==> src/rtl/snn_inference_ctrl.sv <==
// Sequencer for one SNN inference: walks active input spikes, issues synapse row reads,
// samples neuron spikes per timestep and reports the argmax class. Optional: SNN_CTRL_TIMEOUT_EN.
module snn_inference_ctrl #(
    parameter int unsigned N_IN        = 32,
    parameter int unsigned N_OUT       = 16,
    parameter int unsigned CNT_W       = 8,
    parameter int unsigned TIMEOUT_CYC = 64,
    localparam int unsigned ADDR_W     = $clog2(N_IN),
    localparam int unsigned CLS_W      = $clog2(N_OUT)
) (
    input  logic              clk,
    input  logic              rst,
    input  logic              in_valid,
    output logic              in_ready,
    input  logic [N_IN-1:0]   in_spikes,
    input  logic              in_last,
    output logic              syn_req,
    output logic [ADDR_W-1:0] syn_addr,
    input  logic              syn_ack,
    input  logic [N_OUT-1:0]  neuron_spike,
    output logic              picture_done,
    output logic              result_valid,
    output logic [CLS_W-1:0]  result_class,
    output logic [CNT_W-1:0]  result_count,
    output logic              err_timeout
);

    typedef enum logic [2:0] {
        IDLE,
        SCAN,
        WAIT_ACK,
        SETTLE,
        SAMPLE,
        DECIDE,
        DONE
    } state_t;

    localparam logic [CNT_W-1:0] CNT_MAX  = {CNT_W{1'b1}};
    localparam logic [CLS_W-1:0] LAST_IDX = CLS_W'(N_OUT - 1);

    state_t            state;
    logic [N_IN-1:0]   pend;
    logic              last_r;
    logic [CNT_W-1:0]  cnt [N_OUT];
    logic [CLS_W-1:0]  dec_idx;
    logic [CLS_W-1:0]  best_idx;
    logic [CNT_W-1:0]  best_cnt;
    logic [ADDR_W-1:0] low_idx;
    logic              take;
    logic              timeout_hit;

    if (TIMEOUT_CYC < 1 || N_IN < 2 || N_OUT < 2 || CNT_W < 1) begin : g_bad_params
        $error("snn_inference_ctrl: invalid parameter set");
    end

    // Lowest pending input index; scanning downward lets the lowest set bit win.
    always_comb begin
        low_idx = '0;
        for (int i = N_IN - 1; i >= 0; i--) begin
            if (pend[i]) begin
                low_idx = ADDR_W'(i);
            end
        end
    end

    // Strict compare keeps the earliest index on ties.
    assign take = cnt[dec_idx] > best_cnt;

`ifdef SNN_CTRL_TIMEOUT_EN
    localparam int unsigned TO_W = $clog2(TIMEOUT_CYC + 1);

    logic [TO_W-1:0] wait_cnt;
    logic            err_r;

    assign timeout_hit = !syn_ack && (wait_cnt == TO_W'(TIMEOUT_CYC - 1));
    assign err_timeout = err_r;

    // Cycles spent waiting on the current row; restarts on every WAIT_ACK entry.
    always_ff @(posedge clk or posedge rst) begin
        if (rst) begin
            wait_cnt <= '0;
            err_r    <= 1'b0;
        end else begin
            if (state != WAIT_ACK) begin
                wait_cnt <= '0;
            end else if (!syn_ack) begin
                wait_cnt <= wait_cnt + TO_W'(1);
            end
            if (state == WAIT_ACK && timeout_hit) begin
                err_r <= 1'b1;
            end
        end
    end
`else
    assign timeout_hit = 1'b0;
    assign err_timeout = 1'b0;
`endif

    always_ff @(posedge clk or posedge rst) begin
        if (rst) begin
            state        <= IDLE;
            in_ready     <= 1'b1;
            syn_req      <= 1'b0;
            syn_addr     <= '0;
            picture_done <= 1'b0;
            result_valid <= 1'b0;
            result_class <= '0;
            result_count <= '0;
            pend         <= '0;
            last_r       <= 1'b0;
            dec_idx      <= '0;
            best_idx     <= '0;
            best_cnt     <= '0;
            for (int j = 0; j < N_OUT; j++) begin
                cnt[j] <= '0;
            end
        end else begin
            picture_done <= 1'b0;
            result_valid <= 1'b0;
            case (state)
                IDLE: begin
                    if (in_valid && in_ready) begin
                        pend     <= in_spikes;
                        last_r   <= in_last;
                        in_ready <= 1'b0;
                        state    <= SCAN;
                    end
                end
                SCAN: begin
                    if (pend != '0) begin
                        syn_addr <= low_idx;
                        syn_req  <= 1'b1;
                        state    <= WAIT_ACK;
                    end else begin
                        state <= SETTLE;
                    end
                end
                WAIT_ACK: begin
                    // A timed-out row is dropped exactly like an acknowledged one.
                    if (syn_ack || timeout_hit) begin
                        pend[syn_addr] <= 1'b0;
                        syn_req        <= 1'b0;
                        state          <= SCAN;
                    end
                end
                SETTLE: begin
                    state <= SAMPLE;
                end
                SAMPLE: begin
                    for (int j = 0; j < N_OUT; j++) begin
                        if (neuron_spike[j] && cnt[j] != CNT_MAX) begin
                            cnt[j] <= cnt[j] + CNT_W'(1);
                        end
                    end
                    dec_idx  <= '0;
                    best_idx <= '0;
                    best_cnt <= '0;
                    if (last_r) begin
                        state <= DECIDE;
                    end else begin
                        in_ready <= 1'b1;
                        state    <= IDLE;
                    end
                end
                DECIDE: begin
                    if (take) begin
                        best_cnt <= cnt[dec_idx];
                        best_idx <= dec_idx;
                    end
                    if (dec_idx == LAST_IDX) begin
                        result_class <= take ? dec_idx : best_idx;
                        result_count <= take ? cnt[dec_idx] : best_cnt;
                        result_valid <= 1'b1;
                        picture_done <= 1'b1;
                        state        <= DONE;
                    end else begin
                        dec_idx <= dec_idx + CLS_W'(1);
                    end
                end
                DONE: begin
                    for (int j = 0; j < N_OUT; j++) begin
                        cnt[j] <= '0;
                    end
                    in_ready <= 1'b1;
                    state    <= IDLE;
                end
                default: begin
                    syn_req  <= 1'b0;
                    in_ready <= 1'b1;
                    state    <= IDLE;
                end
            endcase
        end
    end

endmodule

==> config.mk <==
export PLATFORM = asap7
export DESIGN_NAME = snn_inference_ctrl
export DESIGN_NICKNAME = d
export VERILOG_FILES = /design/src/rtl/snn_inference_ctrl.sv
export SDC_FILE = /design/constraint.sdc
export NUM_CORES = 1
export LEC_CHECK = 0
export ABC_AREA = 1
export BUFFER_PORTS_ARGS = -buffer_cell BUFx2_ASAP7_75t_R
export CORE_UTILIZATION = 65
export CORNER = WC
export DETAILED_ROUTE_END_ITERATION = 8
export GPL_TIMING_DRIVEN = 0
export PLACE_DENSITY = 0.86
export SLEW_MARGIN = 20
export SYNTH_ARGS = -nofsm -noshare
export SYNTH_HDL_FRONTEND = slang
export SYNTH_SLANG_ARGS = --single-unit
==> constraint.sdc <==
# times in ps, capacitances in fF
create_clock -name clk -period 3330 [get_ports clk]
set_input_delay 333 -clock clk [delete_from_list [all_inputs] [get_ports clk]]
set_output_delay 333 -clock clk [all_outputs]
set_load 1 [all_outputs]
* After elaboration in Yosys (flattened, before gate mapping) *
Cells that the tools add are included.

word-level totals
  flip-flop bits (word level) = 200
  bits in latches = 0
  RAM bits = 0
  memory bits (read-only) = 0
  output and inout port bits = 22
  word-level logic and storage cells = 225
  memories = 0

operators by class
  add/subtract/negate cells = 17
  $mul = 0
  div/mod/pow operators = 0
  $lt $le $gt $ge = 4
  equality and inequality tests = 45
  shift-type cells = 0
  multiplexer cells = 77
  bitwise logic cells = 5
  reduce and logical (&&, ||, !) cells = 49

operator list
  kind                                            count
  case mux 128 bit (2 select lines)               1
  two-way mux 5 bit                               32
  two-way mux 8 bit                               19
  adder 8 x 1 -> 8 bit (second input constant)    16
  inequality test 8 bit (second input constant)   16
  two-way mux 32 bit                              2
  case mux 32 bit (2 select lines)                1
  inequality test 2 bit (second input constant)   22
  AND reduction 2 bit                             20
  bitwise AND 32 bit                              1
  binary-select mux 8 bit (select 4 bit)          1
  NOT 32 bit                                      1
  nonzero test 32 bit                             1
  logical AND 1 bit                               18
  case mux 3 bit (6 select lines)                 1
  case mux 4 bit (2 select lines)                 2
  case mux 8 bit (2 select lines)                 1
  two-way mux 3 bit                               4
  AND reduction 3 bit                             4
  == test 3 bit (second input constant)           3
  > comparator 8 bit                              1
  two-way mux 1 bit                               8
  two-way mux 4 bit                               2
  == test 3 x 2 -> 1 bit (second input constant)  2
  14 further kinds                                18

* Logic depth before layout (Yosys ltp) *
Gate-level depths: netlist (run 1).

  depth after elaboration = 32
  gate-level depth with buffers = 17
  depth with buffers taken out = 17

* Least setup slack after synthesis (run 1) *
No wires, ideal clock.

  kind = reg-to-reg
  start = register dec_idx[0]
  end = register result_count[5]
  arrival time = 598.9 ps
  setup slack = 2,690.7 ps
  cell stages (with the launch flop) = 16
  path buffers = 2
  clock period less this slack = 639.3 ps
  cell sequence = DFFASRHQNx1 -> BUFx2 -> AO21x1 -> AO21x1 -> OA211x2 -> OR3x1 -> NAND2x1 -> NOR2x1 -> OAI21x1 -> AOI21x1 -> OAI21x1 -> AOI21x1 -> BUFx6f -> NAND2x2 -> OAI21x1 -> OAI21x1

on the way
  cells in the longest elaborated chain, start to end = 6
  elaborated cells between the ends (all ways) = 8
  classes of those cells = 1 x order compare; 1 x eq/ne; 4 x mux; 1 x bitwise; 1 x reduce/logical

ends and longest elaborated chain
  element                                               line     text
  start: declaration                                    45       logic [CLS_W-1:0] dec_idx;
  start signal: assignment                              177      dec_idx <= dec_idx + CLS_W'(1);
  NOT 4 -> 5 bit (not written as such)                  67, 172
  binary-select mux 8 bit (select 4 bit)                67, 172
  two-way mux 8 bit (not written as such) (2 in a row)  67, 172
  > comparator 8 bit                                    67       assign take = cnt[dec_idx] > best_cnt;
  two-way mux 8 bit                                     n/a
  end signal: assignment                                172      result_count <= take ? cnt[dec_idx] : best_cnt;
  end: declaration                                      24       output logic [CNT_W-1:0] result_count,

Several ways; a longest one is shown, not always the timed one. The select of a mux whose other input is x is not followed.
A chain may end at the register's enable or synchronous reset.

* Worst setup path after layout (run 1) *
  start = register syn_addr[0]
  end = output port syn_addr[0]

RTL lines
  element                   line  text
  start: declaration        18    output logic [ADDR_W-1:0] syn_addr,
  start signal: assignment  131   syn_addr <= low_idx;

No word-level cell between the ends.

==> impl_metrics.env, run 1 <==
export IMPL_grt_overflow=0
export IMPL_power_density_nw_per_um2=399.3
export IMPL_synth_cells=1466
export IMPL_grt_max_degree=33
export IMPL_start_util_pct=65.43
export IMPL_synth_ff_type="DFFASRHQNx1"
export IMPL_finalSetupViolCount=0
export IMPL_ys_types=34
export IMPL_clock_sinks=200
export IMPL_grt_pass1_wl_mm=6.538
export IMPL_antenna_cells=0
export IMPL_whs_endpoint="syn_req$_DFFE_PP0P_"
export IMPL_finalHoldViolCount=0
export IMPL_routabilityCongestion=0.5912
export IMPL_synth_seq_area_share_pct=41.22
export IMPL_top_layer="M5"
export IMPL_synth_area_um2=183.9
export IMPL_m3WireLength_mm=2.201
export IMPL_cp_end_kind="primary output"
export IMPL_fmax_mhz=1289
export IMPL_final_cell_mix="274 x INVx1, 200 x DFFASRHQNx1, 200 x TIEHIx1"
export IMPL_status="finished, final reports clean"
export IMPL_area_growth_pct=13.98
export IMPL_drtPass1Iterations=4
export IMPL_cts_setup_buffers=0
export IMPL_cp_required_ps=2997
export IMPL_yosys_warnings=1
export IMPL_cts_tree="built"
export IMPL_cts_buffer_depth=2
export IMPL_io_buffers=73
export IMPL_relSlewSlack_pct=59.10
export IMPL_min_path_cells=1
export IMPL_drv_slew=0
export IMPL_ff2ff_path_depth=14
export IMPL_max_slew_worst_pin_slew_ps=130.9
export IMPL_fin_skew_ps=11.52
export IMPL_hpwl_mm=3.126
export IMPL_irDropWorstVdd_v=0.0002462
export IMPL_finalPower_uw=83.72
export IMPL_via_per_inst=7.541
export IMPL_wl_per_cell_um=2.196
export IMPL_remaining_drc_errors=0
export IMPL_drv_cap=0
export IMPL_numCtsBuffers=17
export IMPL_post_route_period_util_pct=23.29
export IMPL_fp_coreArea_um2=281.1
export IMPL_hold_path_class="flop to flop"
export IMPL_hold_start="syn_req$_DFFE_PP0P_"
export IMPL_cp_arrival_ps=443
export IMPL_die_height_um=18.82
export IMPL_ctsHoldBuffers=0
export IMPL_crit_type="flop to primary output"
export IMPL_wl_m2_mm=1.259
export IMPL_vias=14340
export IMPL_cellLeakagePower_nw=2617
export IMPL_rsz0062_at_grt="false"
export IMPL_fin_setup_tns_ps=0
export IMPL_ant_nets=0
export IMPL_ys_ff_latch=200
export IMPL_clkLatencyLatePin_ps=134
export IMPL_core_rowCount=62
export IMPL_place_area_um2=203.7
export IMPL_grtUsageTotal_pct=14.30
export IMPL_crit_fanout=10
export IMPL_path_clk_slew_ps=31
export IMPL_die_w_um=18.82
export IMPL_final_common_cell="INVx1"
export IMPL_rr_startpoint="dec_idx[0]$_DFFE_PP0P_"
export IMPL_grt_pass1_vias=12890
export IMPL_regToRegSetupSlack_ps=2606
export IMPL_htreeDepth=4
export IMPL_reg2reg_to="result_count[4]$_DFFE_PP0P_"
export IMPL_io_pins=75
export IMPL_fin_area_um2=209.7
export IMPL_finalNetCount=1817
export IMPL_crit_path_start_kind="flop"
export IMPL_totalWireLength_mm=4.175
export IMPL_drive_above_1_share_pct=27.18
export IMPL_dieArea_um2=354.3
export IMPL_dr_first_iter_drc_count=351
export IMPL_cts_root_buf="BUFx4"
export IMPL_m4_length_um=625
export IMPL_async_flop_share_pct=100.0
export IMPL_synth_area_per_cell_um2=0.1255
export IMPL_cts_resized_gates=0
export IMPL_fin_crit_ps=775.7
==> power breakdown <==
group | internal, mW | switching (mW)
clock network | 0.0220 | 0.0223
registers | 0.0329 | 0
logic | 0.00116 | 0.00277
total | 0.0561 | 0.0250
==> routing by layer <==
layer,track usage [%],up-vias
M1,-,5253
M2,31.85,7740
M3,31.41,1234
M4,3.542,109
M5,2.770,0
M6,0,0
M7,0,-
==> flip-flops by register name (all words and copies together), names as in the netlist <==
| signal | cells |
|---|---|
| result_class | 4 |
| state | 3 |
| syn_req | 1 |
| last_r | 1 |
| pend | 32 |
| dec_idx | 4 |
| result_valid | 1 |
| result_count | 8 |
| syn_addr | 5 |
| in_ready | 1 |
| cnt | 128 |
| best_idx | 4 |
| best_cnt | 8 |
==> cells by family (layout without fill, tap and decap cells) <==
logic type,Yosys count,after routing,synth area share [%]
other,2,201,0.04756
AO/OA/AOI/OAI,469,469,28.12
buffers and inverters,416,528,12.34
XOR/XNOR,1,1,0.08719
AND/OR/NAND/NOR,378,378,18.19
flip-flops,200,200,41.22
==> per-stage QoR <==
stage	hold slack, ps	util (%)	cells	setup slack, ps
after floorplan	79.81	-	1665	1784
after global placement	82.78	71.70	1862	1428
after detailed placement	83.76	72.46	1869	2622
after CTS	83.50	74.58	1901	2558
after global routing	85.15	74.58	1901	2538
final	82.67	74.58	1901	2554
==> cells in the mapped netlist (2+ instances only) <==
| cell | n | share of area [%] |
|---|---|---|
| NAND2x2 | 3 | 0.24 |
| AOI221x1 | 12 | 1.3 |
| OR3x1 | 50 | 2.4 |
| BUFx3 | 6 | 0.29 |
| OA21x2 | 90 | 5.0 |
| AO32x1 | 35 | 2.2 |
| OAI21x1 | 46 | 2.9 |
| AO21x1 | 152 | 7.2 |
| AO221x1 | 21 | 1.7 |
| INVx2 | 4 | 0.13 |
| BUFx2 | 125 | 5.0 |
| NOR2x2 | 2 | 0.16 |
| AOI21x1 | 26 | 1.6 |
| DFFASRHQNx1 | 200 | 41 |
| NAND2x1 | 70 | 3.3 |
| INVx1 | 275 | 6.5 |
| OA211x2 | 63 | 4.0 |
| AND3x1 | 112 | 5.3 |
| AOI211x1 | 16 | 1.5 |
| AND2x2 | 68 | 3.2 |
| AO22x1 | 5 | 0.36 |
| OR4x1 | 4 | 0.22 |
| BUFx6f | 5 | 0.40 |
| NOR2x1 | 66 | 3.1 |
==> worst max-delay path by stage <==
stage	slack, ps	to	depth (start not counted)	startpoint
floorplan	1784	in_ready$_DFFE_PP1P_	1	rst
detailed placement	2622	best_cnt[3]$_DFFE_PP0P_	14	dec_idx[0]$_DFFE_PP0P_
global placement	1428	in_ready$_DFFE_PP1P_	2	rst
global route	2538	syn_addr[0]	3	syn_addr[0]$_DFFE_PP0P_
finish	2554	syn_addr[0]	3	syn_addr[0]$_DFFE_PP0P_
CTS	2558	syn_addr[0]	3	syn_addr[0]$_DFFE_PP0P_
==> area by class of cell <==
cell class / count / area, um2
tap: 124 / 3.616
clock inverter: 11 / 1.837
inverter: 280 / 12.38
timing repair buffer: 80 / 7.392
clock buffer: 21 / 4.126
tie: 201 / 8.792
buffer: 136 / 10.37
multi-input combinational: 848 / 85.34
fill: 1491 / 71.47
sequential: 200 / 75.82
==> worst max-delay path: stages, from the launching register on <==
cell	delay (ps)
DFFASRHQNx1	128
INVx1	70
BUFx2	71
BUFx2	41
Note: power is estimated with default switching activity, not from simulation.
==> inputs of run 2 (changes only) <==
Settings changed: CORE_UTILIZATION 65 to 62, PLACE_DENSITY 0.86 to 0.83.
Clock period 3330 ps to 740 ps, I/O delays scaled along.
==> impl_metrics.env, run 2 (synthesis gave the netlist of run 1 again) <==
export IMPL_cp_required_ps=833
export IMPL_vias=14430
export IMPL_max_slew_worst_pin_slew_ps=129.7
export IMPL_post_route_period_util_pct=97.30
export IMPL_htreeDepth=4
export IMPL_path_clk_slew_ps=29
export IMPL_grt_max_degree=46
export IMPL_final_common_cell="INVx1"
export IMPL_cpPeakStageDelay_ps=131
export IMPL_cp_arrival_ps=813
export IMPL_fin_skew_ps=10.04
export IMPL_cts_buffer_depth=2
export IMPL_hold_path_class="input pin to flop"
export IMPL_reg_largest_list="cnt: 128 flops, pend: 32 flops"
export IMPL_crit_type="flop to flop"
export IMPL_grt_pass1_wl_mm=6.444
export IMPL_drv_cap=0
export IMPL_grtUsageTotal_pct=13.81
export IMPL_dieArea_um2=369.6
export IMPL_place_area_um2=203.2
export IMPL_finalNetCount=1856
export IMPL_regArea_um2=75.82
export IMPL_fin_crit_ps=720.0
export IMPL_grt_pass1_vias=12600
export IMPL_min_path_cells=3
export IMPL_ctsHoldBuffers=11
export IMPL_rsz0062_at_grt="false"
export IMPL_cp_top_family="compound AO/OA/AOI/OAI gates"
export IMPL_area_growth_pct=14.94
export IMPL_regToRegSetupSlack_ps=20
export IMPL_totalWireLength_mm=4.191
export IMPL_die_height_um=19.22
export IMPL_largest_reg_flops=128
export IMPL_irDropWorstVdd_v=0.001203
export IMPL_largest_register="cnt"
export IMPL_fin_setup_tns_ps=0
export IMPL_ff2ff_path_depth=14
export IMPL_crit_chain="BUFx2 -> BUFx2 -> OA21x2 -> AO221x1 -> OAI21x1 -> AND2x2 -> INVx1 -> AOI22x1 -> OAI21x1 -> AOI21x1 -> BUFx6f -> AND2x2 -> NOR2x1 -> OAI21x1"
export IMPL_routabilityCongestion=0.5999
export IMPL_antenna_cells=0
export IMPL_io_buffers=73
export IMPL_die_w_um=19.22
export IMPL_finalPower_uw=360.8
export IMPL_dr_first_iter_drc_count=379
export IMPL_cp_end_kind="flop"
export IMPL_clock_sinks=200
export IMPL_fillers=1509
export IMPL_crit_top_cell="OAI21x1"
export IMPL_finalHoldViolCount=0
export IMPL_power_density_nw_per_um2=1707
export IMPL_crit_fanout=10
export IMPL_finalCoreUtilization_pct=72.38
export IMPL_fin_area_um2=211.4
export IMPL_io_pins=75
export IMPL_status="finished, final reports clean"
export IMPL_multi_input_area_um2=85.34
export IMPL_crit_path_start_kind="flop"
export IMPL_cts_root_buf="BUFx4"
export IMPL_critPathBufInv=4
export IMPL_cellLeakagePower_nw=2641
export IMPL_cts_resized_gates=0
export IMPL_fp_coreArea_um2=292.1
export IMPL_cts_tree="built"
export IMPL_grt_overflow=0
export IMPL_drtPass1Iterations=6
export IMPL_clkLatencyLatePin_ps=131
export IMPL_crit_cells=14
export IMPL_slowest_stage="DFFASRHQNx1"
export IMPL_via_per_inst=7.428
export IMPL_relSlewSlack_pct=59.47
export IMPL_remaining_drc_errors=0
export IMPL_final_cell_mix="274 x INVx1, 242 x BUFx2, 200 x DFFASRHQNx1, 200 x TIEHIx1, 152 x AO21x1"
export IMPL_finalSetupViolCount=0
export IMPL_drive_above_1_share_pct=28.74
export IMPL_core_rowCount=63
export IMPL_hold_worst_slack_ps=6.570
export IMPL_fmax_mhz=1389
export IMPL_ant_nets=0
export IMPL_drv_slew=0
export IMPL_numCtsBuffers=17
export IMPL_start_util_pct=62.97
export IMPL_cts_setup_buffers=0
export IMPL_wl_per_cell_um=2.158
export IMPL_hpwl_mm=3.124
[run 2: cell types whose count changed in the layout (fill, tap and decap cells not counted), sizes merged]
cell / change
CKINVDC: -3
BUF: +40
INV: +2
[run 2: final timing paths]
check                                        from                 endpoint
max                        dec_idx[0]$_DFFE_PP0P_  best_cnt[4]$_DFFE_PP0P_
max reg2reg                dec_idx[0]$_DFFE_PP0P_  best_cnt[4]$_DFFE_PP0P_
min                              neuron_spike[10]      cnt[47]$_DFFE_PP0P_
min in group asynchronous                     rst     cnt[124]$_DFFE_PP0P_
min reg2reg                   cnt[99]$_DFFE_PP0P_      cnt[99]$_DFFE_PP0P_
max in group asynchronous                     rst     in_ready$_DFFE_PP1P_
[run 2: tightest hold or removal path, stage by stage]
cell	delay (ps)
BUFx2	24
AND3x1	26
OA21x2	36
[run 2: area by class of cell]
type | instances | area share, %
Clock inverter | 10 | 0.4896
Inverter | 280 | 5.869
Buffer | 136 | 4.903
Multi-Input combinational cell | 848 | 40.36
Timing Repair Buffer | 119 | 4.682
Tap cell | 126 | 1.738
Tie cell | 201 | 4.158
Sequential cell | 200 | 35.86
Clock buffer | 22 | 1.938
[run 2: where the power goes]
part / internal [mW] / leakage, nW / switching [mW]
clock network: 0.0957 / 101 / 0.0946
registers: 0.148 / 402 / 0
logic: 0.00692 / 2140 / 0.0130
total: 0.251 / 2640 / 0.108
[run 2: per-stage QoR]
stage	instances	setup slack (ps)
after floorplan	1665	57.71
after global placement	1864	-142.3
final	1942	19.96
after CTS	1911	30.49
after global routing	1942	5.580
after detailed placement	1868	35.09
[run 2: routing by layer]
layer / wire [um] / GRT usage (%) / vias to the layer above
M7: 0 / 0 / -
M6: 1 / 0 / 0
M5: 76 / 2.300 / 2
M4: 596 / 2.883 / 90
M3: 2202 / 30.17 / 1186
M2: 1315 / 31.86 / 7816
M1: - / - / 5331
==> inputs of run 3 (changes only) <==
Settings changed: ABC_AREA 1 to not set, CORE_MARGIN set to 3.
==> impl_metrics.env, run 3 <==
export IMPL_via_per_inst=7.726
export IMPL_routabilityCongestion=0.6507
export IMPL_drv_cap=0
export IMPL_synth_cells=1266
export IMPL_fin_cells=1774
export IMPL_cellLeakagePower_nw=2271
export IMPL_final_cell_mix="222 x BUFx2, 200 x DFFASRHQNx1, 200 x TIEHIx1"
export IMPL_finalHoldViolCount=0
export IMPL_fp_coreArea_um2=277.5
export IMPL_rsz0062_at_grt="false"
export IMPL_synth_top_cell_by_area="DFFASRHQNx1"
export IMPL_fin_setup_tns_ps=0
export IMPL_hold_worst_slack_ps=4.108
export IMPL_finalSetupViolCount=0
export IMPL_synth_most_common_cell="DFFASRHQNx1"
export IMPL_die_height_um=22.88
export IMPL_vias=13710
export IMPL_hpwl_mm=3.141
export IMPL_yosys_warnings=1
export IMPL_power_density_nw_per_um2=5750
export IMPL_async_flop_share_pct=100.0
export IMPL_synth_ff_type="DFFASRHQNx1"
export IMPL_fin_skew_ps=9.669
export IMPL_crit_type="flop to flop"
export IMPL_grt_pass1_vias=12220
export IMPL_grt_max_degree=49
export IMPL_grtUsageTotal_pct=9.466
export IMPL_finalPower_mw=1.192
export IMPL_area_growth_pct=17.36
export IMPL_final_common_cell="BUFx2"
export IMPL_ys_types=42
export IMPL_dr_first_iter_drc_count=379
export IMPL_io_buffers=73
export IMPL_grt_overflow=0
export IMPL_crit_fanout=10
export IMPL_grt_pass1_wl_mm=6.490
export IMPL_totalWireLength_mm=4.233
export IMPL_path_clk_slew_ps=26
export IMPL_dieArea_um2=523.5
export IMPL_ant_nets=0
export IMPL_clkLatencyLatePin_ps=130
export IMPL_irDropWorstVdd_v=0.002745
export IMPL_largest_register="cnt"
export IMPL_fin_area_um2=207.4
export IMPL_relSlewSlack_pct=63.54
export IMPL_fillers=1456
export IMPL_antenna_cells=0
export IMPL_drv_slew=0
export IMPL_synth_area_per_cell_um2=0.1396
export IMPL_numCtsBuffers=17
export IMPL_reg_largest_list="cnt: 128 flops, pend: 32 flops"
export IMPL_wl_per_cell_um=2.386
export IMPL_cts_tree="built"
export IMPL_hold_path_class="input pin to flop"
export IMPL_cp_required_ps=862
export IMPL_core_rowCount=61
export IMPL_place_area_um2=195.9
export IMPL_htreeDepth=4
export IMPL_fin_crit_ps=727.9
export IMPL_cts_root_buf="BUFx4"
export IMPL_finalNetCount=1693
export IMPL_largest_reg_flops=128
export IMPL_dp_cells=1664
export IMPL_drtPass1Iterations=4
export IMPL_cts_buffer_depth=2
export IMPL_synth_area_um2=176.7
export IMPL_start_util_pct=63.68
export IMPL_synth_top_area_share_pct=42.91
export IMPL_ys_top_cells_by_count="200 x DFFASRHQNx1, 129 x AO21x1, 120 x INVx1"
export IMPL_synth_seq_area_share_pct=42.91
export IMPL_post_route_period_util_pct=98.37
export IMPL_ys_ff_latch=200
export IMPL_fmax_mhz=1374
export IMPL_remaining_drc_errors=0
export IMPL_cp_end_kind="flop"
export IMPL_clock_sinks=200
export IMPL_max_slew_worst_pin_slew_ps=116.7
export IMPL_crit_path_start_kind="flop"
export IMPL_status="finished, final reports clean"
export IMPL_die_w_um=22.88
export IMPL_drive_above_1_share_pct=33.47
export IMPL_io_pins=75
export IMPL_cp_arrival_ps=850
export IMPL_synthTopCellsByArea="DFFASRHQNx1 43%, AO21x1 6.4%, OR3x1 5.1%"
[run 3: through the flow]
| stage | worst slack [ps] | util [%] |
|---|---|---|
| after floorplan | 57.71 | - |
| final | 12.06 | 74.73 |
| after CTS | 15.85 | 74.41 |
| after global placement | -149.3 | 70.02 |
| after global routing | 0.5690 | 74.73 |
| after detailed placement | 3.536 | 70.59 |
[run 3: cell type report]
type / count / area (um2) / area share (%)
Buffer: 87 / 6.998 / 3.375
Clock buffer: 21 / 3.922 / 1.891
Clock inverter: 10 / 1.648 / 0.7945
Inverter: 122 / 5.468 / 2.637
Multi-Input combinational cell: 855 / 88.49 / 42.67
Sequential cell: 200 / 75.82 / 36.56
Tap cell: 122 / 3.558 / 1.716
Tie cell: 201 / 8.792 / 4.240
Timing Repair Buffer: 156 / 12.68 / 6.117
[run 3: path summary, 6_finish.rpt]
kind,from,to,slack [ps],cells after the start
worst min-delay path,neuron_spike[1],cnt[119]$_DFFE_PP0P_,4,4
worst max-delay path,dec_idx[0]$_DFFE_PP0P_,result_count[4]$_DFFE_PP0P_,12,15
min in group asynchronous,rst,result_class[2]$_DFFE_PP0P_,14,4
worst max register to register,dec_idx[0]$_DFFE_PP0P_,result_count[4]$_DFFE_PP0P_,12,15
worst min register to register,last_r$_DFFE_PP0P_,state[2]$_DFFE_PP0P_,83,1
max in group asynchronous,rst,cnt[89]$_DFFE_PP0P_,531,6
[run 3: cell families after synthesis]
group / after synthesis / synth area share [%]
and+or+nand+nor: 423 / 21.62
AOI/OAI and AO/OA: 367 / 22.59
buffers and inverters: 209 / 6.964
DFF: 200 / 42.91
xor gates and xnor gates: 63 / 5.718
adders and majority gates: 2 / 0.1485
other: 2 / 0.04951
[run 3: where the power goes]
group	internal, mW	leakage [nW]	switching, mW	total (mW)
Clock	0.0922	97.3	0.0957	0.188
Combinational	0.318	1780	0.302	0.622
Sequential	0.290	396	0.0923	0.382
[run 3: repair_timing]
action / 4_1_cts / 5_1_grt
endpoints found under the setup margin: 11 / 13
pin swaps: 0 / 0
hold buffers: 67 / 10
setup buffers: 1 / 0
gates resized for setup: 0 / 6
hold endpoints to repair: 73 / 10
gates cloned: 0 / 1
[run 3: layer usage]
layer | part of all wire [%] | wire, um | global-route usage (%)
M7 | 0.071 | 3 | 0.07448
M4 | 14 | 603 | 2.454
M5 | 3.4 | 144 | 2.297
M3 | 51 | 2159 | 20.07
M2 | 31 | 1321 | 21.02
M6 | 0 | 0 | 0
[run 3: worst max-delay path, cell delays in order, from the launching register on]
cell and delay, ps:
DFFASRHQNx1 107, BUFx6f 41, BUFx6f 35, BUFx6f 39
OA211x2 61, OR3x1 51, OA21x2 36, OAI21x1 32
NAND2x1 22, MAJx2 43, OA211x2 57, OAI21x1 36
BUFx3 49, NAND3x1 19, OA211x2 55, BUFx2 30
